The PDK used here is ASAP7 with modified .lib files: the timing, capacitance and power values were changed, while the .lef, .gds and wire RC files are unchanged. All results below are for the modified .lib, and differ from what the original PDK gives.

<file path="src/rtl/vending_pkg.sv">
// Shared types and constants for the coin vending controller.
package vending_pkg;

    typedef enum logic [1:0] {
        COLLECT = 2'd0,
        VEND    = 2'd1,
        CHANGE  = 2'd2
    } state_t;

    // Coin values expressed in 5-kurus units.
    localparam int unsigned COIN5_UNITS    = 1;
    localparam int unsigned COIN10_UNITS   = 2;
    localparam int unsigned COIN25_UNITS   = 5;
    localparam int unsigned KURUS_PER_UNIT = 5;

endpackage

</file>
<file path="src/rtl/vending_coin_decoder.sv">
// Coin strobe decoder: a coin is valid only when exactly one strobe is high.
module vending_coin_decoder
    import vending_pkg::*;
#(
    parameter int VAL_W = 5
) (
    input  logic             i_five,
    input  logic             i_ten,
    input  logic             i_twentyFive,
    output logic             coinValid,
    output logic [VAL_W-1:0] coinValue
);

    always_comb begin
        coinValid = 1'b0;
        coinValue = '0;
        case ({i_twentyFive, i_ten, i_five})
            3'b001: begin
                coinValid = 1'b1;
                coinValue = VAL_W'(COIN5_UNITS);
            end
            3'b010: begin
                coinValid = 1'b1;
                coinValue = VAL_W'(COIN10_UNITS);
            end
            3'b100: begin
                coinValid = 1'b1;
                coinValue = VAL_W'(COIN25_UNITS);
            end
            default: ;
        endcase
    end

endmodule

</file>
<file path="src/rtl/vending_controller.sv">
// Two-product coin vending FSM with credit accumulator and unit-by-unit change.
// Optional escrow auto-refund enabled by defining VENDING_ESCROW_TIMEOUT_EN.
module vending_controller
    import vending_pkg::*;
#(
    parameter int CREDIT_W       = 4,
    parameter int MAX_CREDIT     = 15,
    parameter int PRICE0         = 6,
    parameter int PRICE1         = 9,
    parameter int TIMEOUT_CYCLES = 1000
) (
    input  logic                clock,
    input  logic                reset,
    input  logic                fiveKurus,
    input  logic                tenKurus,
    input  logic                twentyFiveKurus,
    input  logic                productSel,
    input  logic                cancel,
    output logic                theProduct,
    output logic                productId,
    output logic                changeOut,
    output logic                coinReject,
    output logic [CREDIT_W-1:0] credit,
    output logic                busy
);

    // One spare bit so credit+coin can never wrap before the limit check.
    localparam int SUM_W = CREDIT_W + 1;
    localparam logic [SUM_W-1:0] L_MAX    = SUM_W'(MAX_CREDIT);
    localparam logic [SUM_W-1:0] L_PRICE0 = SUM_W'(PRICE0);
    localparam logic [SUM_W-1:0] L_PRICE1 = SUM_W'(PRICE1);

    state_t              r_state, w_state_nxt;
    logic [CREDIT_W-1:0] r_credit, w_credit_nxt;
    logic                r_productId, w_productId_nxt;
    logic                r_coinReject, w_coinReject_nxt;
    logic                w_coinAccept;
    logic                w_coinValid;
    logic [SUM_W-1:0]    w_coinValue;
    logic [SUM_W-1:0]    w_creditExt;
    logic [SUM_W-1:0]    w_sum;
    logic [SUM_W-1:0]    w_price;
    logic                w_timeout;
    logic                w_refund;

    vending_coin_decoder #(.VAL_W(SUM_W)) u_dec (
        .i_five       (fiveKurus),
        .i_ten        (tenKurus),
        .i_twentyFive (twentyFiveKurus),
        .coinValid    (w_coinValid),
        .coinValue    (w_coinValue)
    );

    assign w_creditExt = {1'b0, r_credit};
    assign w_sum       = w_creditExt + w_coinValue;
    assign w_price     = productSel ? L_PRICE1 : L_PRICE0;
    assign w_refund    = (cancel && (r_credit != '0)) || w_timeout;

`ifdef VENDING_ESCROW_TIMEOUT_EN
    localparam int TO_W = $clog2(TIMEOUT_CYCLES) + 1;
    logic [TO_W-1:0] r_idle;

    assign w_timeout = (r_state == COLLECT) && (r_credit != '0) &&
                       (r_idle == TO_W'(TIMEOUT_CYCLES - 1));

    always_ff @(posedge clock) begin
        if (reset || (r_state != COLLECT) || w_coinAccept) begin
            r_idle <= '0;
        end else if (r_credit != '0) begin
            r_idle <= r_idle + TO_W'(1);
        end
    end
`else
    logic w_unused_timeout;
    assign w_timeout        = 1'b0;
    assign w_unused_timeout = w_coinAccept ^ (TIMEOUT_CYCLES != 0);
`endif

    always_ff @(posedge clock) begin
        if (reset) begin
            r_state      <= COLLECT;
            r_credit     <= '0;
            r_productId  <= 1'b0;
            r_coinReject <= 1'b0;
        end else begin
            r_state      <= w_state_nxt;
            r_credit     <= w_credit_nxt;
            r_productId  <= w_productId_nxt;
            r_coinReject <= w_coinReject_nxt;
        end
    end

    always_comb begin
        w_state_nxt      = r_state;
        w_credit_nxt     = r_credit;
        w_productId_nxt  = r_productId;
        w_coinReject_nxt = 1'b0;
        w_coinAccept     = 1'b0;
        case (r_state)
            COLLECT: begin
                if (w_refund) begin
                    w_state_nxt      = CHANGE;
                    w_coinReject_nxt = w_coinValid;
                end else if (w_creditExt >= w_price) begin
                    w_state_nxt      = VEND;
                    w_credit_nxt     = r_credit - w_price[CREDIT_W-1:0];
                    w_productId_nxt  = productSel;
                    w_coinReject_nxt = w_coinValid;
                end else if (w_coinValid) begin
                    if (w_sum <= L_MAX) begin
                        w_credit_nxt = w_sum[CREDIT_W-1:0];
                        w_coinAccept = 1'b1;
                    end else begin
                        w_coinReject_nxt = 1'b1;
                    end
                end
            end
            VEND: begin
                w_state_nxt      = (r_credit != '0) ? CHANGE : COLLECT;
                w_coinReject_nxt = w_coinValid;
            end
            CHANGE: begin
                w_coinReject_nxt = w_coinValid;
                if (r_credit <= CREDIT_W'(1)) begin
                    w_credit_nxt = '0;
                    w_state_nxt  = COLLECT;
                end else begin
                    w_credit_nxt = r_credit - CREDIT_W'(1);
                end
            end
            default: begin
                w_state_nxt  = COLLECT;
                w_credit_nxt = '0;
            end
        endcase
    end

    assign theProduct = (r_state == VEND);
    assign productId  = (r_state == VEND) & r_productId;
    assign changeOut  = (r_state == CHANGE);
    assign busy       = (r_state != COLLECT);
    assign coinReject = r_coinReject;
    assign credit     = r_credit;

endmodule

</file>
<file path="config.mk">
export PLATFORM = asap7
export DESIGN_NAME = vending_controller
export DESIGN_NICKNAME = d
export VERILOG_FILES = /design/src/rtl/vending_pkg.sv /design/src/rtl/vending_coin_decoder.sv /design/src/rtl/vending_controller.sv
export SDC_FILE = /design/constraint.sdc
export NUM_CORES = 1
export LEC_CHECK = 0
export BC_NLDM_LIB_FILES = /design/modified/asap7sc7p5t_AO_RVT_FF_nldm_211120.lib /design/modified/asap7sc7p5t_INVBUF_RVT_FF_nldm_220122.lib /design/modified/asap7sc7p5t_OA_RVT_FF_nldm_211120.lib /design/modified/asap7sc7p5t_SIMPLE_RVT_FF_nldm_211120.lib /design/modified/asap7sc7p5t_SEQ_RVT_FF_nldm_220123.lib
export BUFFER_PORTS_ARGS = -buffer_cell BUFx2_ASAP7_75t_R
export CAP_MARGIN = 20
export CORE_MARGIN = 2
export CORE_UTILIZATION = 60
export CORNER = BC
export DETAILED_ROUTE_END_ITERATION = 12
export GPL_TIMING_DRIVEN = 0
export PLACE_DENSITY = 0.87
export SYNTH_ARGS = -nofsm -noshare
export SYNTH_HDL_FRONTEND = slang
export SYNTH_SLANG_ARGS = --single-unit
</file>
<file path="constraint.sdc">
# times in ps, capacitances in fF
create_clock -name clock -period 760 [get_ports clock]
set_input_delay 114 -clock clock [delete_from_list [all_inputs] [get_ports clock]]
set_output_delay 114 -clock clock [all_outputs]
set_load 0.5 [all_outputs]
</file>
<file path="asap7_excerpts/config.mk">
# Excerpt of asap7/config.mk
# A value set with ?= is a default, which the design's own settings replace.
export DONT_USE_CELLS          = *x1p*_ASAP7* *xp*_ASAP7*
export DONT_USE_CELLS          += SDF* ICG*
export IO_PLACER_H             ?= M4
export IO_PLACER_V             ?= M5
export PLACE_DENSITY ?= 0.60
export MIN_ROUTING_LAYER       ?= M2
export MIN_CLK_ROUTING_LAYER   ?= M4
export MAX_ROUTING_LAYER       ?= M7
</file>
<file path="asap7_excerpts/tech.lef">
# Excerpt of asap7/lef/asap7_tech_1x_201209.lef
LAYER M1
  TYPE ROUTING ;
  DIRECTION VERTICAL ;
  PITCH 0.036 ;
  WIDTH 0.018 ;
END M1
LAYER M2
  TYPE ROUTING ;
  DIRECTION HORIZONTAL ;
  WIDTH 0.018 ;
  PITCH 0.045 0.036 ;
END M2
LAYER M3
  TYPE ROUTING ;
  DIRECTION VERTICAL ;
  PITCH 0.036 ;
  WIDTH 0.018 ;
END M3
LAYER M4
  TYPE ROUTING ;
  DIRECTION HORIZONTAL ;
  PITCH 0.048 ;
  WIDTH 0.024 ;
END M4
LAYER M5
  TYPE ROUTING ;
  DIRECTION VERTICAL ;
  PITCH 0.048 ;
  WIDTH 0.024 ;
END M5
LAYER M6
  TYPE ROUTING ;
  DIRECTION HORIZONTAL ;
  PITCH 0.064 ;
  WIDTH 0.032 ;
END M6
LAYER M7
  TYPE ROUTING ;
  DIRECTION VERTICAL ;
  PITCH 0.064 ;
  WIDTH 0.032 ;
  TYPE ROUTING ;
  DIRECTION VERTICAL ;
END M7
# Excerpt of asap7/lef/asap7sc7p5t_28_R_1x_220121a.lef
SITE asap7sc7p5t
  CLASS CORE ;
  SIZE 0.054 BY 0.270 ;
END asap7sc7p5t
</file>
<file path="asap7_excerpts/setRC.tcl">
# Excerpt of asap7/setRC.tcl
# kohm/um and fF/um, for estimates until the routed wires are extracted.
set_layer_rc -layer M2 -resistance 4.62311E-02 -capacitance 1.84542E-01
set_layer_rc -layer M3 -resistance 3.63251E-02 -capacitance 1.53955E-01
set_layer_rc -layer M4 -resistance 2.03083E-02 -capacitance 1.89434E-01
set_layer_rc -layer M5 -resistance 1.93005E-02 -capacitance 1.71593E-01
set_layer_rc -layer M6 -resistance 1.18619E-02 -capacitance 1.76146E-01
set_layer_rc -layer M7 -resistance 1.25311E-02 -capacitance 1.47030E-01
set_wire_rc -signal -resistance 3.23151E-02 -capacitance 1.73323E-01
set_wire_rc -clock -resistance 5.13971E-02 -capacitance 1.44549E-01
</file>
<file path="asap7_excerpts/modified/cells.lib">
/* modified .lib (not the original values) */
/* Excerpt of the modified library that the flow read. Cells: for some kinds of gate, the type with
   the most instances after synthesis of run 1. It also covers part of the worst setup path after
   layout of run 1. Delay tables are given for some arcs of that path, cut to the rows and columns
   near its slews and loads. Of an arc's conditions, only those that set its delay on the path are
   kept. The other tables are samples, cut to their first index points. Units and nominal
   conditions, the same in each file, are given once. Other cells, attributes and tables are
   omitted. */
/* /design/modified/asap7sc7p5t_AO_RVT_FF_nldm_211120.lib (modified) */
library (asap7sc7p5t_AO_RVT_FF_nldm_211120) {
  delay_model : table_lookup;
  capacitive_load_unit (1,ff);
  leakage_power_unit : "1pW";
  time_unit : "1ps";
  voltage_unit : "1V";
  nom_voltage : 0.77;
  lu_table_template (delay_template_7x7_x1) {
    variable_1 : input_net_transition;
    variable_2 : total_output_net_capacitance;
  }
  power_lut_template (power_template_7x7_x1) {
    variable_1 : input_transition_time;
    variable_2 : total_output_net_capacitance;
  }
  cell (AO21x1_ASAP7_75t_R) {
    area : 0.08748;
    leakage_power () {
      value : 109.08;
    }
    pin (Y) {
      direction : output;
      function : "(A1 * A2) + (B)";
      timing () {
        related_pin : "A1";
        timing_sense : positive_unate;
        timing_type : combinational;
        cell_rise (delay_template_7x7_x1) {
          index_1 ("5, 10, 20");
          index_2 ("0.72, 1.44");
          values ( \
            "22.273, 26.3818", \
            "23.8589, 27.9745", \
            "26.4846, 30.6755" \
          );
        }
      }
      internal_power () {
        related_pin : "B";
        when : "(!A1 * !A2)";
        rise_power (power_template_7x7_x1) {
          index_1 ("5, 10, 20");
          index_2 ("0.72, 1.44");
          values ( \
            "0.170651, 0.17868", \
            "0.162457, 0.169063", \
            "0.15766, 0.163648" \
          );
        }
      }
    }
    pin (A1) {
      direction : input;
      capacitance : 0.694409;
    }
    pin (A2) {
      direction : input;
      capacitance : 0.710274;
    }
    pin (B) {
      direction : input;
      capacitance : 0.710599;
    }
  }
}
/* /design/modified/asap7sc7p5t_INVBUF_RVT_FF_nldm_220122.lib (modified) */
library (asap7sc7p5t_INVBUF_RVT_FF_nldm_211120) {
  lu_table_template (delay_template_7x7_x1) {
    variable_1 : input_net_transition;
    variable_2 : total_output_net_capacitance;
  }
  cell (BUFx3_ASAP7_75t_R) {
    area : 0.08748;
    pin (Y) {
      direction : output;
      function : "A";
      timing () {
        related_pin : "A";
        timing_sense : positive_unate;
        timing_type : combinational;
        cell_rise (delay_template_7x7_x1) {
          index_1 ("5, 10, 20");
          index_2 ("2.88, 5.76, 11.52");
          values ( \
            "18.0482, 21.9892, 29.2172", \
            "20.0975, 24.0236, 31.2412", \
            "23.7932, 27.7364, 34.8956" \
          );
        }
      }
    }
    pin (A) {
      direction : input;
      capacitance : 0.617227;
    }
  }
  cell (BUFx6f_ASAP7_75t_R) {
    area : 0.1458;
    leakage_power () {
      value : 315.725;
    }
    pin (Y) {
      direction : output;
      function : "A";
    }
    pin (A) {
      direction : input;
      capacitance : 1.18651;
    }
  }
  cell (INVx1_ASAP7_75t_R) {
    area : 0.04374;
    leakage_power () {
      value : 59.3615;
    }
    pin (Y) {
      direction : output;
      function : "!A";
      timing () {
        related_pin : "A";
        timing_sense : negative_unate;
        timing_type : combinational;
        cell_rise (delay_template_7x7_x1) {
          index_1 ("5, 10");
          index_2 ("0.72, 1.44");
          values ( \
            "8.4943, 11.7241", \
            "10.9116, 14.4745" \
          );
        }
      }
    }
    pin (A) {
      direction : input;
      capacitance : 0.806785;
    }
  }
}
/* /design/modified/asap7sc7p5t_OA_RVT_FF_nldm_211120.lib (modified) */
library (asap7sc7p5t_OA_RVT_FF_nldm_211120) {
  lu_table_template (delay_template_7x7_x1) {
    variable_1 : input_net_transition;
    variable_2 : total_output_net_capacitance;
  }
  cell (OA211x2_ASAP7_75t_R) {
    area : 0.11664;
    pin (Y) {
      direction : output;
      function : "(A1 * B * C) + (A2 * B * C)";
      timing () {
        related_pin : "A1";
        timing_sense : positive_unate;
        timing_type : combinational;
        cell_rise (delay_template_7x7_x1) {
          index_1 ("10, 20");
          index_2 ("1.44, 2.88");
          values ( \
            "20.9865, 23.8032", \
            "23.7472, 26.6323" \
          );
        }
      }
    }
    pin (A1) {
      direction : input;
      capacitance : 0.546578;
    }
    pin (A2) {
      direction : input;
      capacitance : 0.576123;
    }
    pin (B) {
      direction : input;
      capacitance : 0.441387;
    }
    pin (C) {
      direction : input;
      capacitance : 0.451734;
    }
  }
  cell (OA21x2_ASAP7_75t_R) {
    area : 0.10206;
    leakage_power () {
      value : 223.763;
    }
    pin (Y) {
      direction : output;
      function : "(A1 * B) + (A2 * B)";
    }
    pin (A1) {
      direction : input;
      capacitance : 0.624541;
    }
    pin (A2) {
      direction : input;
      capacitance : 0.654975;
    }
    pin (B) {
      direction : input;
      capacitance : 0.642684;
    }
  }
}
/* /design/modified/asap7sc7p5t_SIMPLE_RVT_FF_nldm_211120.lib (modified) */
library (asap7sc7p5t_SIMPLE_RVT_FF_nldm_250407) {
  lu_table_template (delay_template_7x7) {
    variable_1 : input_net_transition;
    variable_2 : total_output_net_capacitance;
  }
  power_lut_template (power_template_7x7) {
    variable_1 : input_transition_time;
    variable_2 : total_output_net_capacitance;
  }
  cell (AND2x2_ASAP7_75t_R) {
    area : 0.08748;
    cell_leakage_power : 234.871;
    leakage_power () {
      value : 234.871;
    }
    pin (Y) {
      direction : output;
      function : "(A * B)";
    }
    pin (A) {
      direction : input;
      capacitance : 0.559872;
    }
    pin (B) {
      direction : input;
      capacitance : 0.571241;
    }
  }
  cell (AND4x1_ASAP7_75t_R) {
    area : 0.10206;
    pin (Y) {
      direction : output;
      function : "(A * B * C * D)";
      timing () {
        related_pin : "D";
        timing_sense : positive_unate;
        timing_type : combinational;
        cell_rise (delay_template_7x7) {
          index_1 ("5, 10, 20");
          index_2 ("0.72, 1.44, 2.88");
          values ( \
            "36.8346, 41.7715, 50.0515", \
            "37.8553, 42.7876, 51.0572", \
            "39.6339, 44.5655, 52.8287" \
          );
        }
      }
    }
    pin (A) {
      direction : input;
      capacitance : 0.651014;
    }
    pin (B) {
      direction : input;
      capacitance : 0.60772;
    }
    pin (C) {
      direction : input;
      capacitance : 0.60599;
    }
    pin (D) {
      direction : input;
      capacitance : 0.623755;
    }
  }
  cell (FAx1_ASAP7_75t_R) {
    area : 0.20412;
    cell_leakage_power : 293.769;
    leakage_power () {
      value : 293.769;
    }
    pin (CON) {
      direction : output;
      function : "(!A * !B) + (!A * !CI) + (!B * !CI)";
      timing () {
        related_pin : "CI";
        timing_sense : negative_unate;
        timing_type : combinational;
        when : "(!A * B)";
        cell_rise (delay_template_7x7) {
          index_1 ("5, 10, 20");
          index_2 ("1.44, 2.88, 5.76, 11.52");
          values ( \
            "19.4398, 27.9196, 44.647, 77.9354", \
            "21.0644, 29.6051, 46.3858, 79.6798", \
            "24.4963, 33.0458, 49.8878, 83.2825" \
          );
        }
      }
    }
    pin (SN) {
      direction : output;
      function : "(A * B * !CI) + (A * !B * CI) + (!A * B * CI) + (!A * !B * !CI)";
    }
    pin (A) {
      direction : input;
      capacitance : 2.20674;
    }
    pin (B) {
      direction : input;
      capacitance : 2.42134;
    }
    pin (CI) {
      direction : input;
      capacitance : 1.78339;
    }
  }
  cell (NAND2x1_ASAP7_75t_R) {
    area : 0.08748;
    cell_leakage_power : 102.962;
    leakage_power () {
      value : 102.962;
    }
    pin (Y) {
      direction : output;
      function : "(!A) + (!B)";
      timing () {
        related_pin : "A";
        timing_sense : negative_unate;
        timing_type : combinational;
        cell_rise (delay_template_7x7) {
          index_1 ("5, 10");
          index_2 ("0.72, 1.44, 2.88");
          values ( \
            "8.91818, 11.2208, 15.6967", \
            "10.8031, 13.1194, 17.6258" \
          );
        }
      }
    }
    pin (A) {
      direction : input;
      capacitance : 1.14372;
    }
    pin (B) {
      direction : input;
      capacitance : 1.14538;
    }
  }
  cell (NOR2x1_ASAP7_75t_R) {
    area : 0.08748;
    cell_leakage_power : 63.3046;
    leakage_power () {
      value : 63.3046;
    }
    pin (Y) {
      direction : output;
      function : "(!A * !B)";
      timing () {
        related_pin : "A";
        timing_sense : negative_unate;
        timing_type : combinational;
        cell_rise (delay_template_7x7) {
          index_1 ("5, 10, 20");
          index_2 ("0.72, 1.44, 2.88");
          values ( \
            "8.3746, 10.7062, 15.2666", \
            "9.87886, 12.2849, 16.8681", \
            "11.8168, 14.6855, 19.7782" \
          );
        }
      }
    }
    pin (A) {
      direction : input;
      capacitance : 1.39448;
    }
    pin (B) {
      direction : input;
      capacitance : 1.41336;
    }
  }
  cell (OR3x1_ASAP7_75t_R) {
    area : 0.08748;
    cell_leakage_power : 96.1048;
    leakage_power () {
      value : 96.1048;
    }
    pin (Y) {
      direction : output;
      function : "(A) + (B) + (C)";
      timing () {
        related_pin : "C";
        timing_sense : positive_unate;
        timing_type : combinational;
        cell_rise (delay_template_7x7) {
          index_1 ("20, 40");
          index_2 ("0.72, 1.44, 2.88");
          values ( \
            "16.9502, 19.4077, 23.9639", \
            "20.4706, 22.9163, 27.4606" \
          );
        }
      }
      internal_power () {
        related_pin : "C";
        rise_power (power_template_7x7) {
          index_1 ("5, 10");
          index_2 ("0.72, 1.44, 2.88");
          values ( \
            "0.625214, 0.645674, 0.662466", \
            "0.609649, 0.625918, 0.645188" \
          );
        }
      }
    }
    pin (A) {
      direction : input;
      capacitance : 0.679843;
    }
    pin (B) {
      direction : input;
      capacitance : 0.637714;
    }
    pin (C) {
      direction : input;
      capacitance : 0.672119;
    }
  }
  cell (XNOR2x2_ASAP7_75t_R) {
    area : 0.16038;
    cell_leakage_power : 251.615;
    leakage_power () {
      value : 251.615;
    }
    pin (Y) {
      direction : output;
      function : "(A * B) + (!A * !B)";
      timing () {
        related_pin : "B";
        timing_sense : negative_unate;
        timing_type : combinational;
        when : "!A";
        cell_fall (delay_template_7x7) {
          index_1 ("10, 20, 40");
          index_2 ("1.44, 2.88");
          values ( \
            "32.4577, 35.7206", \
            "34.8647, 38.1292", \
            "38.1948, 41.4293" \
          );
        }
      }
    }
    pin (A) {
      direction : input;
      capacitance : 1.42856;
    }
    pin (B) {
      direction : input;
      capacitance : 1.33893;
    }
  }
  cell (XOR2x2_ASAP7_75t_R) {
    area : 0.16038;
    pin (Y) {
      direction : output;
      function : "(A * !B) + (!A * B)";
      timing () {
        related_pin : "B";
        timing_sense : non_unate;
        timing_type : combinational;
        cell_rise (delay_template_7x7) {
          index_1 ("40, 80");
          index_2 ("1.44, 2.88");
          values ( \
            "41.3042, 44.5949", \
            "49.4387, 52.7339" \
          );
        }
      }
    }
    pin (A) {
      direction : input;
      capacitance : 1.31449;
    }
    pin (B) {
      direction : input;
      capacitance : 1.4279;
    }
  }
}
/* /design/modified/asap7sc7p5t_SEQ_RVT_FF_nldm_220123.lib (modified) */
library (asap7sc7p5t_SEQ_RVT_FF_nldm_220123) {
  lu_table_template (delay_template_7x7) {
    variable_1 : input_net_transition;
    variable_2 : total_output_net_capacitance;
  }
  power_lut_template (passive_power_template_7x1) {
    variable_1 : input_transition_time;
  }
  cell (DFFHQNx1_ASAP7_75t_R) {
    area : 0.2916;
    leakage_power () {
      value : 361.675;
    }
    pin (QN) {
      direction : output;
      function : "IQN";
      timing () {
        related_pin : "CLK";
        timing_sense : non_unate;
        timing_type : rising_edge;
        cell_rise (delay_template_7x7) {
          index_1 ("5, 10, 20");
          index_2 ("0.72, 1.44");
          values ( \
            "50.6324, 55.6293", \
            "52.9917, 57.929", \
            "56.8376, 61.8375" \
          );
        }
      }
    }
    pin (CLK) {
      direction : input;
      capacitance : 0.448929;
      internal_power () {
        when : "(!D * !QN)";
        fall_power (passive_power_template_7x1) {
          index_1 ("5, 10, 20");
          values ( \
            "1.27739, 1.26708, 1.2579" \
          );
        }
      }
    }
    pin (D) {
      direction : input;
      capacitance : 0.534361;
    }
    ff (IQN,IQNN) {
      clocked_on : "CLK";
      next_state : "!D";
    }
  }
}
</file>
(results with the modified .lib)
* After elaboration in Yosys (flattened, before gate mapping) *
Index checks and enable logic that the tools add are counted.

word-level totals
  register bits after elaboration = 8
  bits of input ports = 7
  output and inout bits = 9
  logic and storage cells = 51

cells by class
  add/sub/neg operators = 3
  $lt $le $gt $ge = 3
  equality and inequality tests = 10
  muxes and demuxes = 19
  bitwise gates (word level) = 3
  reductions and logical operators = 9

operator list
  operator                                                number
  2-to-1 mux 4 bit                                        6
  case mux 4 bit (3 select lines)                         1
  case mux 3 bit (3 select lines)                         1
  2-to-1 mux 2 bit                                        4
  inequality test 3 bit (second input constant)           2
  case mux 2 bit (3 select lines)                         1
  adder 4 x 5 -> 5 bit                                    1
  <= comparator 5 x 4 -> 1 bit (second input constant)    1
  2-to-1 mux 1 bit                                        5
  greater-or-equal comparator 4 bit                       1
  <= comparator 4 x 1 -> 1 bit (second input constant)    1
  AND reduction 4 bit                                     1
  nonzero test 4 bit                                      1
  subtractor 4 x 1 -> 4 bit (second input constant)       1
  subtractor 4 bit                                        1
  equality test 3 x 1 -> 1 bit (second input constant)    1
  equality test 3 x 2 -> 1 bit (second input constant)    1
  equality test 3 bit (second input constant)             1
  inequality test 3 x 2 -> 1 bit (second input constant)  1
  AND reduction 3 bit                                     1
  OR reduction 3 bit                                      1
  equality test 2 x 1 -> 1 bit (second input constant)    1
  equality test 2 bit (second input constant)             1
  logical NOT 2 bit                                       1
  9 further kinds                                         10

* Longest topological paths before layout *
Gate-level depths: netlist of run 1.

  word-level depth = 9
  depth in mapped cells = 9
  depth with buffers taken out = 8

* Cells and area by module *
A second synthesis of run 1 with hierarchy kept.

unflattened totals
  cell total of the unflattened synthesis = 115
  area total of the unflattened synthesis = 13.137 sq um

modules (own cells, without submodules)
  module                times used  cells each  area each (sq um)
  vending_controller    1           104         12.233
  vending_coin_decoder  1           11          0.904

* Worst setup path before layout of run 1 *
OpenSTA, ideal clock, no wires.

  path kind = input port to flip-flop
  start = input fiveKurus
  end = register r_credit[2], in the netlist credit[2]
  library setup time = 22.8 ps
  data arrival time = 381.2 ps
  required time = 737.2 ps
  path slack = 356.0 ps
  stages on the path = 9
  cell sequence = BUFx3 -> XNOR2x2 -> OR3x1 -> FAx1 -> XOR2x2 -> AND4x1 -> OR3x1 -> AND4x1 -> OA211x2

between the ends
  word-level cells in the longest chain between the ends = 8

ends and longest elaborated chain
  what                                                          line                      source
  start, declared                                               vending_controller.sv:14  input logic fiveKurus,
  branches (longest 8 deep; another with adder 4 x 5 -> 5 bit)  --
  end signal, assigned                                          vending_controller.sv:87  r_credit <= w_credit_nxt;
  end, declared                                                 vending_controller.sv:34  logic [CREDIT_W-1:0] r_credit, w_credit_nxt;

Several ways; the timed one is not identified. The select of a mux whose other input is x is not followed.
A chain may end at the register's enable or synchronous reset.

* Worst setup path after layout of run 1 *
Same ends and word-level chain as after synthesis.

* Use of the excerpt's cells after synthesis of run 1 *
cells by type
  cell              number  area (sq um)
  INVx1             16      0.700
  AO21x1            11      0.962
  OR3x1             11      0.962
  DFFHQNx1          8       2.333
  AND2x2            7       0.612
  OA21x2            6       0.612
  NOR2x1            6       0.525
  BUFx6f            5       0.729
  XNOR2x2           4       0.642
  NAND2x1           4       0.350
  BUFx3             3       0.262
  OA211x2           2       0.233
  AND4x1            2       0.204
  FAx1              1       0.204
  XOR2x2            1       0.160
  other types (15)  28      3.237
  all cells         115     12.728

* Worst setup path after layout of run 1, arc by arc *
With extracted wires. A load is pins plus wire; the timer also models wire resistance, so a delay can differ from the table's value at that load.

start of the path
  path kind = input port to flip-flop
  input arrival = 114.0 ps

arcs
  cell     arc      edge in and out  input wire delay (ps)  slew at the input (ps)  load capacitance (fF)  cell delay (ps)
  BUFx3    A->Y     rise->rise       0.1                    0.2                     6.42                   20.6
  XNOR2x2  B->Y     rise->fall       0.4                    22.3                    2.31                   37.1
  OR3x1    C->Y     fall->fall       0.2                    13.8                    1.89                   28.9
  FAx1     CI->CON  fall->rise       0.1                    17.6                    3.04                   33.1
  XOR2x2   B->Y     rise->rise       0.3                    60.4                    0.72                   43.8
  AND4x1   D->Y     rise->rise       0.1                    9.7                     0.91                   39.1
  OR3x1    C->Y     rise->rise       0.1                    20.0                    0.69                   16.8
  AND4x1   B->Y     rise->rise       0.1                    8.4                     0.81                   36.4
  OA211x2  A1->Y    rise->rise       0.1                    19.1                    0.60                   21.8

end of the path
  data arrival time = 392.9 ps
  required time = 787.8 ps
  path slack = 394.9 ps

(results with the modified .lib)
==> results.sh, run 1 <==
export IMPL_drive_gt1_share_pct=41.4
export IMPL_post_route_period_util_pct=48.0
export IMPL_cts_made_buffers=3
export IMPL_final_max_slew_viol_count=0
export IMPL_setup_viol_count_final=0
export IMPL_m4_usage_pct=1.62
export IMPL_ant_nets=0
export IMPL_finalHoldViolCount=0
export IMPL_worst_setup_path_end_kind="flip-flop"
export IMPL_grt_start_max_net_pins=11
export IMPL_io_buffers=10
export IMPL_path_cells="BUFx3, XNOR2x2, OR3x1, FAx1, XOR2x2, AND4x1, OR3x1, AND4x1, OA211x2"
export IMPL_hpwl_um=202
export IMPL_clk_pin_slew_ps=14
export IMPL_via_per_inst=6.35
export IMPL_cp_max_fo=7
export IMPL_p_sw_share_pct=27.5
export IMPL_fp_dieH_um=8.61
export IMPL_final_setup_skew_ps=1.68
export IMPL_tightest_slew_ps=60.4
export IMPL_grt_pass1_wl_um=424
export IMPL_cts_htree_levels=1
export IMPL_antenna_cells=0
export IMPL_cts_tree="done"
export IMPL_initial_core_util_pct=65.0
export IMPL_required_ps=788
export IMPL_finalSetupTns_ps=0
export IMPL_yosys_top_cells_count="INVx1 (16), AO21x1 (11), OR3x1 (11), DFFHQNx1 (8), AND2x2 (7)"
export IMPL_timing_hold_worst_class="flip-flop to flip-flop"
export IMPL_track_usage_pct=4.34
export IMPL_pin_count=16
export IMPL_async_flop_share_pct=0
export IMPL_max_stage_delay_ps=44
export IMPL_internal_power_mw=0.0597
export IMPL_ys_ff_latch=8
export IMPL_vias=1016
export IMPL_routedWlPerCell_um=1.57
export IMPL_rsz0062_at_grt="no"
export IMPL_cts_root_buffer="BUFx2"
export IMPL_synthDistinctLibCells=30
export IMPL_hold_buffers=0
export IMPL_area_growth_pct=14.8
export IMPL_syn_area_sq_um=12.7
export IMPL_worst_slack_ps=395
export IMPL_slew_limit_headroom_pct=81.1
export IMPL_synth_most_common_cell="INVx1"
export IMPL_seqPwrFrac_pct=39.5
export IMPL_dr_first_iter_drc_count=27
export IMPL_synth_area_per_cell_sq_um=0.111
export IMPL_max_freq_mhz=2740
export IMPL_row_count=16
export IMPL_syn_nets=123
export IMPL_status="finished, final reports clean"
export IMPL_leakage_nw=18.2
export IMPL_critical_path_class="input port to flip-flop"
export IMPL_ys_seq_area_share_pct=18.3
export IMPL_ys_flop_type="DFFHQNx1"
export IMPL_grt_pass1_vias=942
export IMPL_wl_um=251
export IMPL_p_clk_share_pct=12.4
export IMPL_drt_pass1_iterations=4
export IMPL_use_m2_pct=9.03
export IMPL_clkLatencyLatePin_ps=38
export IMPL_pre_cts_slack_ps=344
export IMPL_postCtsSetupRepairBufs=0
export IMPL_period_needed_ps=365
export IMPL_gr_total_overflow=0
export IMPL_cap_violations=0
export IMPL_die_x_um=8.61
export IMPL_dieArea_sq_um=74.0
export IMPL_grt_busiest_layer="M2"
export IMPL_clockBufferDepth=2
export IMPL_drcViolationCount=0
export IMPL_cts_sinks=8
export IMPL_worstPathArrival_ps=393
export IMPL_powerDensity_mw_per_mm2=5640
export IMPL_nNetsFinal=138
export IMPL_syn_inst=115
export IMPL_ys_warn_count=1
export IMPL_yosys_top_cells_area="DFFHQNx1 (18%), AO21x1 (7.6%), OR3x1 (7.6%)"
export IMPL_gp_congestion=0.502
export IMPL_core_area_sq_um=19.6
export IMPL_use_m3_pct=8.33
export IMPL_slowest_stage="XOR2x2"
export IMPL_synth_top_area_cell="DFFHQNx1"
export IMPL_synth_top_cell_area_share_pct=18.3
export IMPL_pwr_share_comb_pct=48.1
export IMPL_irDropWorstVdd_v=0.00169
export IMPL_p_sw_mw=0.0227
export IMPL_cts_resized_gates=0
export IMPL_start_kind="input port"
==> per-layer routing <==
layer  vias to the layer above  share of wire (%)  routed length [um]
M4                          11                 10                  26
M5                           0                4.0                  10
M6                           0                  0                   0
M3                          69                 46                 115
M2                         521                 39                  99
M1                         415                  -                   -
M7                           -                  0                   0
==> cell families after synthesis <==
logic type / after synthesis / share of synthesized area [%]
DFF: 8 / 18.3
adders and majority gates: 1 / 1.60
AOI/OAI and AO/OA: 28 / 23.5
xor gates and xnor gates: 5 / 6.30
and+or+nand+nor: 46 / 35.3
buffers and inverters: 27 / 15.0
==> through the flow <==
stage / hold slack, ps / total power [mW] / utilization, % / area (sq um) / instances
4_1_cts: 74.2 / 0.0824 / 74.6 / 14.6 / 160
2_1_floorplan: 71.6 / 0.0692 / - / 12.7 / 115
3_3_place_gp: 72.6 / 0.0727 / 73.4 / 14.4 / 157
3_5_place_dp: 73.3 / 0.0731 / 73.4 / 14.4 / 157
6_report: 74.5 / 0.0824 / 74.6 / 14.6 / 160
5_1_grt: 76.2 / 0.0847 / 74.6 / 14.6 / 160
==> state kept, by name, indices dropped and copies added (netlist names) <==
name         count
coinReject       1
r_state          2
credit           4
r_productId      1
==> power groups by stage <==
| stage | Combinational [mW] | Sequential, mW | Clock [mW] |
|---|---|---|---|
| after global placement | 0.0392 | 0.0335 | 0 |
| after detailed placement | 0.0395 | 0.0335 | 0 |
| after floorplan | 0.0358 | 0.0334 | 0 |
| final | 0.0396 | 0.0326 | 0.0102 |
| after global routing | 0.0411 | 0.0326 | 0.0110 |
| after CTS | 0.0397 | 0.0326 | 0.0102 |
==> final timing paths <==
kind | slack, ps | to | cells after the start | from
worst max-delay path | 395 | credit[2] | 9 | fiveKurus
worst max register to register | 411 | credit[3] | 7 | credit[1]
worst min-delay path | 75 | r_productId | 2 | r_productId
worst min register to register | 75 | r_productId | 2 | r_productId
==> final cells by class <==
type	count	area [sq um]
sequential	8	2.33
buffer	11	1.21
timing repair buffer	10	0.729
tap	32	0.933
inverter	16	0.700
multi-input combinational	80	8.49
clock buffer	3	0.219
fill	132	4.99
==> layout by cell type (no fill, tap or decap), types with 5 or more instances in the layout <==
master     n
OA21x2     6
NOR2x1     6
OR3x1     11
INVx1     16
AND2x2     7
DFFHQNx1   8
AND3x1     5
BUFx2     16
BUFx6f     5
AO21x1    11
==> worst max-delay path, delay by kind of cell <==
family / cells / cell delay [ps]
AO/OA/AOI/OAI: 1 / 22
XOR/XNOR: 2 / 81
adder cells (fa/ha/maj): 1 / 33
buffers and inverters: 1 / 21
AND/OR/NAND/NOR: 4 / 121
Note: power is estimated with default switching activity, not from simulation.
==> run 2, diff against run 1 <==
CORE_UTILIZATION = 56   (was 60)
PLACE_DENSITY = 0.82   (was 0.87)
clock period = 370 ps   (was 760 ps; I/O delays follow)
(results with the modified .lib)
==> results.sh, run 2 (synthesis gave the netlist of run 1 again) <==
export IMPL_status="finished, final reports clean"
export IMPL_cts_tree="done"
export IMPL_period_needed_ps=349
export IMPL_clkLatencyLatePin_ps=37
export IMPL_crit_top_cell="BUFx6f"
export IMPL_clk_pin_slew_ps=14
export IMPL_start_kind="flip-flop"
export IMPL_critical_path_class="flip-flop to flip-flop"
export IMPL_slowest_stage="DFFHQNx1"
export IMPL_pin_count=16
export IMPL_finalHoldViolCount=0
export IMPL_worst_setup_path_end_kind="flip-flop"
export IMPL_slew_limit_headroom_pct=80.7
export IMPL_max_stage_delay_ps=79
export IMPL_dp_cells=159
export IMPL_nNetsFinal=138
export IMPL_cts_htree_levels=1
export IMPL_drt_pass1_iterations=2
export IMPL_io_buffers=10
export IMPL_grt_pass1_wl_um=416
export IMPL_area_growth_pct=15.2
export IMPL_drcViolationCount=0
export IMPL_final_max_slew_viol_count=0
export IMPL_hold_buffers=0
export IMPL_setup_viol_count_final=0
export IMPL_grt_pass1_vias=966
export IMPL_dr_first_iter_drc_count=35
export IMPL_final_util_pct=68.0
export IMPL_vias=998
export IMPL_row_count=17
export IMPL_max_freq_mhz=2870
export IMPL_cp_num_buf_inv=2
export IMPL_required_ps=406
export IMPL_routedWlPerCell_um=1.59
export IMPL_die_x_um=8.77
export IMPL_multi_input_area_sq_um=8.49
export IMPL_timing_hold_worst_class="input port to flip-flop"
export IMPL_powerDensity_mw_per_mm2=11500
export IMPL_final_cell_mix="BUFx2 (16), INVx1 (16), OR3x1 (11), AO21x1 (11), DFFHQNx1 (8)"
export IMPL_gp_congestion=0.493
export IMPL_fillCellCount=135
export IMPL_cts_sinks=8
export IMPL_finalSetupTns_ps=0
export IMPL_cts_resized_gates=0
export IMPL_postCtsSetupRepairBufs=0
export IMPL_cap_violations=0
export IMPL_crit_family="compound AO/OA/AOI/OAI gates"
export IMPL_dr_wl_m4_um=26
export IMPL_worstPathArrival_ps=385
export IMPL_cts_root_buffer="BUFx2"
export IMPL_wl_m3_um=131
export IMPL_antenna_cells=0
export IMPL_post_route_period_util_pct=94.3
export IMPL_tightest_slew_ps=61.8
export IMPL_wl_um=258
export IMPL_path_cells="BUFx6f, AND4x2, OAI21x1, AO32x1, BUFx6f, AO21x1, AO33x2"
export IMPL_grt_start_max_net_pins=11
export IMPL_stdcell_count=162
export IMPL_cp_max_fo=10
export IMPL_ant_nets=0
export IMPL_leakage_nw=18.2
export IMPL_gr_total_overflow=0
export IMPL_rsz0062_at_grt="no"
export IMPL_m2_length_um=88
export IMPL_hpwl_um=214
export IMPL_register_area_sq_um=2.33
export IMPL_largest_register_ffs=4
export IMPL_fp_dieH_um=8.77
export IMPL_dieArea_sq_um=76.9
export IMPL_initial_core_util_pct=59.0
export IMPL_clockBufferDepth=2
export IMPL_via_per_inst=6.16
export IMPL_final_setup_skew_ps=1.35
export IMPL_drive_gt1_share_pct=41.4
export IMPL_core_area_sq_um=21.6
export IMPL_track_usage_pct=4.12
export IMPL_cts_made_buffers=3
export IMPL_irDropWorstVdd_v=0.00532
## run 2: cell counts in the layout (fill, tap and decap cells not counted)
No cell type changed its count.
## run 2: final timing paths
check              startpoint          end  slack, ps  depth (start not counted)
hold reg to reg   r_productId  r_productId         74                          2
setup / recovery    credit[1]    credit[3]         21                          7
hold / removal          reset   r_state[0]         37                          2
setup reg to reg    credit[1]    credit[3]         21                          7
## run 2: worst reg2reg max path: stages, from the launching register on
cell      delay (ps)
DFFHQNx1          79
BUFx6f            34
AND4x2            54
OAI21x1           15
AO32x1            52
BUFx6f            26
AO21x1            30
AO33x2            57
## run 2: power breakdown
part           internal, mW  switching, mW
Clock                0.0109        0.00983
Combinational        0.0469         0.0348
Sequential           0.0648        0.00209
## run 2: layout make-up
type                            count  share of cell area, %
Buffer                             11                   8.25
Inverter                           16                   4.77
Tap cell                           34                   6.76
Timing Repair Buffer               10                   4.97
Clock buffer                        3                   1.49
Multi-Input combinational cell     80                   57.9
Sequential cell                     8                   15.9
## run 2: metal layers
layer	track usage (%)	share of wire [%]	vias to the layer above
M1	-	-	415
M2	7.59	34	514
M3	8.67	51	55
M4	1.74	10	14
M5	1.98	4.3	0
M6	0	0	0
M7	0	0	-
## run 2: metrics by stage
stage	cell area (sq um)	worst slack [ps]	power (mW)	hold slack, ps
2_1_floorplan	12.7	24.5	0.142	71.6
3_3_place_gp	14.4	13.8	0.149	73.3
3_5_place_dp	14.4	11.7	0.150	73.1
4_1_cts	14.7	22.4	0.169	37.4
5_1_grt	14.7	15.0	0.173	37.5
6_report	14.7	21.0	0.169	37.0
==> run 3, diff against run 2 <==
REMOVE_ABC_BUFFERS = 1   (was default)
(results with the modified .lib)
==> results.sh, run 3 (synthesis gave the netlist of run 1 again) <==
export IMPL_dr_first_iter_drc_count=96
export IMPL_setup_viol_count_final=0
export IMPL_worst_slack_ps=17.8
export IMPL_cap_violations=0
export IMPL_cp_max_fo=12
export IMPL_area_growth_pct=12.5
export IMPL_via_per_inst=6.44
export IMPL_leakage_nw=17.8
export IMPL_cts_tree="done"
export IMPL_start_kind="flip-flop"
export IMPL_use_m3_pct=8.43
export IMPL_vias=1037
export IMPL_use_m2_pct=8.68
export IMPL_core_area_sq_um=21.6
export IMPL_cts_sinks=8
export IMPL_dp_cells=153
export IMPL_startpoint="credit[0]"
export IMPL_gr_total_overflow=0
export IMPL_irDropWorstVdd_v=0.00402
export IMPL_dieArea_sq_um=76.9
export IMPL_hold_start="reset"
export IMPL_fp_dieH_um=8.77
export IMPL_grt_busiest_layer="M2"
export IMPL_drt_pass1_iterations=3
export IMPL_io_buffers=15
export IMPL_cts_htree_levels=1
export IMPL_antenna_cells=0
export IMPL_max_stage_delay_ps=92
export IMPL_slew_limit_headroom_pct=74.4
export IMPL_worstRegToRegCells=5
export IMPL_period_needed_ps=352
export IMPL_clockBufferDepth=2
export IMPL_hpwl_um=194
export IMPL_gp_congestion=0.502
export IMPL_final_util_pct=66.4
export IMPL_final_setup_skew_ps=2.16
export IMPL_clk_pin_slew_ps=16
export IMPL_grt_pass1_wl_um=426
export IMPL_stdcell_count=161
export IMPL_timing_hold_worst_class="input port to flip-flop"
export IMPL_max_freq_mhz=2840
export IMPL_tightest_slew_ps=81.8
export IMPL_grt_start_max_net_pins=13
export IMPL_timing_hold_ws_ps=35.2
export IMPL_final_cell_area_sq_um=14.3
export IMPL_required_ps=406
export IMPL_clkLatencyLatePin_ps=38
export IMPL_r2r_slack_ps=18
export IMPL_post_route_period_util_pct=95.2
export IMPL_die_x_um=8.77
export IMPL_drive_gt1_share_pct=44.1
export IMPL_cts_made_buffers=3
export IMPL_worstPathArrival_ps=388
export IMPL_r2r_end="credit[3]"
export IMPL_layout_cells_most_common="BUFx2"
export IMPL_place_area_sq_um=13.6
export IMPL_track_usage_pct=4.24
export IMPL_final_max_slew_viol_count=0
export IMPL_drcViolationCount=0
export IMPL_pre_cts_slack_ps=-44.1
export IMPL_initial_core_util_pct=59.0
export IMPL_m4_usage_pct=1.27
export IMPL_cts_root_buffer="BUFx2"
export IMPL_path_cells="AND4x2, OAI21x1, AO32x2, AO21x1, AO33x2"
export IMPL_ant_nets=0
export IMPL_powerDensity_mw_per_mm2=11800
export IMPL_status="finished, final reports clean"
export IMPL_hold_end="r_state[0]"
export IMPL_wl_um=258
export IMPL_rsz0062_at_grt="no"
export IMPL_finalHoldViolCount=0
export IMPL_pin_count=16
export IMPL_nNetsFinal=137
export IMPL_hold_buffers=0
export IMPL_worst_setup_path_end_kind="flip-flop"
export IMPL_grt_pass1_vias=955
export IMPL_row_count=17
export IMPL_slowest_stage="DFFHQNx2"
export IMPL_r2r_start="credit[0]"
export IMPL_hold_depth=2
export IMPL_routedWlPerCell_um=1.60
export IMPL_critical_path_class="flip-flop to flip-flop"
export IMPL_largest_register_ffs=4
export IMPL_final_cell_mix="BUFx2 (18), INVx1 (16), OR3x1 (11), AO21x1 (11), AND2x2 (7)"
-- run 3: changes by cell type in the layout (fill, tap and decap cells not counted) --
cell / change
DFFHQNx2: +3
DFFHQNx1: -3
AO32x2: +1
BUFx3: +2
BUFx6f: -5
AO32x1: -1
BUFx2: +2
-- run 3: how the worst max path moves through the flow --
stage	depth (start not counted)	slack, ps	endpoint
2_1_floorplan	5	-19	credit[3]
3_3_place_gp	5	-40	credit[3]
3_5_place_dp	5	-44	credit[3]
4_1_cts	5	8	credit[3]
5_1_grt	5	8	credit[3]
6_report	5	18	credit[3]
-- run 3: final cells by class --
class	count	area [sq um]
multi-input cells	80	8.50
fillers	123	7.25
flip-flops and latches	8	2.38
repair buffers	20	1.53
well taps	34	0.991
inverters	16	0.700
clock buffers	3	0.219
-- run 3: stage by stage --
step / power [mW] / TNS (ps)
floorplan: 0.134 / -26.4
global placement: 0.145 / -94.3
detailed placement: 0.146 / -115
CTS: 0.169 / 0
global route: 0.173 / 0
finish: 0.169 / 0
-- run 3: layer usage --
metal | wire length, um | vias to the layer above
M4 | 31 | 9
M5 | 12 | 0
M2 | 90 | 543
M7 | 0 | -
M1 | - | 413
M3 | 124 | 72
M6 | 0 | 0
-- run 3: what timing repair did --
action / 4_1_cts / 5_1_grt
setup buffers: 5 / 0
resized for setup: 3 / 1
endpoints found under the setup margin: 3 / 1
-- run 3: power by group --
part / total (mW) / switching [mW] / internal [mW]
combinational: 0.0772 / 0.0320 / 0.0452
clock: 0.0216 / 0.0106 / 0.0110
sequential: 0.0706 / 0.00485 / 0.0657
total: 0.169 / 0.0474 / 0.122
-- run 3: worst max-delay path, delay by kind of cell (launching register included) --
family,cells,cell delay (ps)
AO/OA/AOI/OAI,4,186
flip-flops,1,92
AND/OR/NAND/NOR,1,70
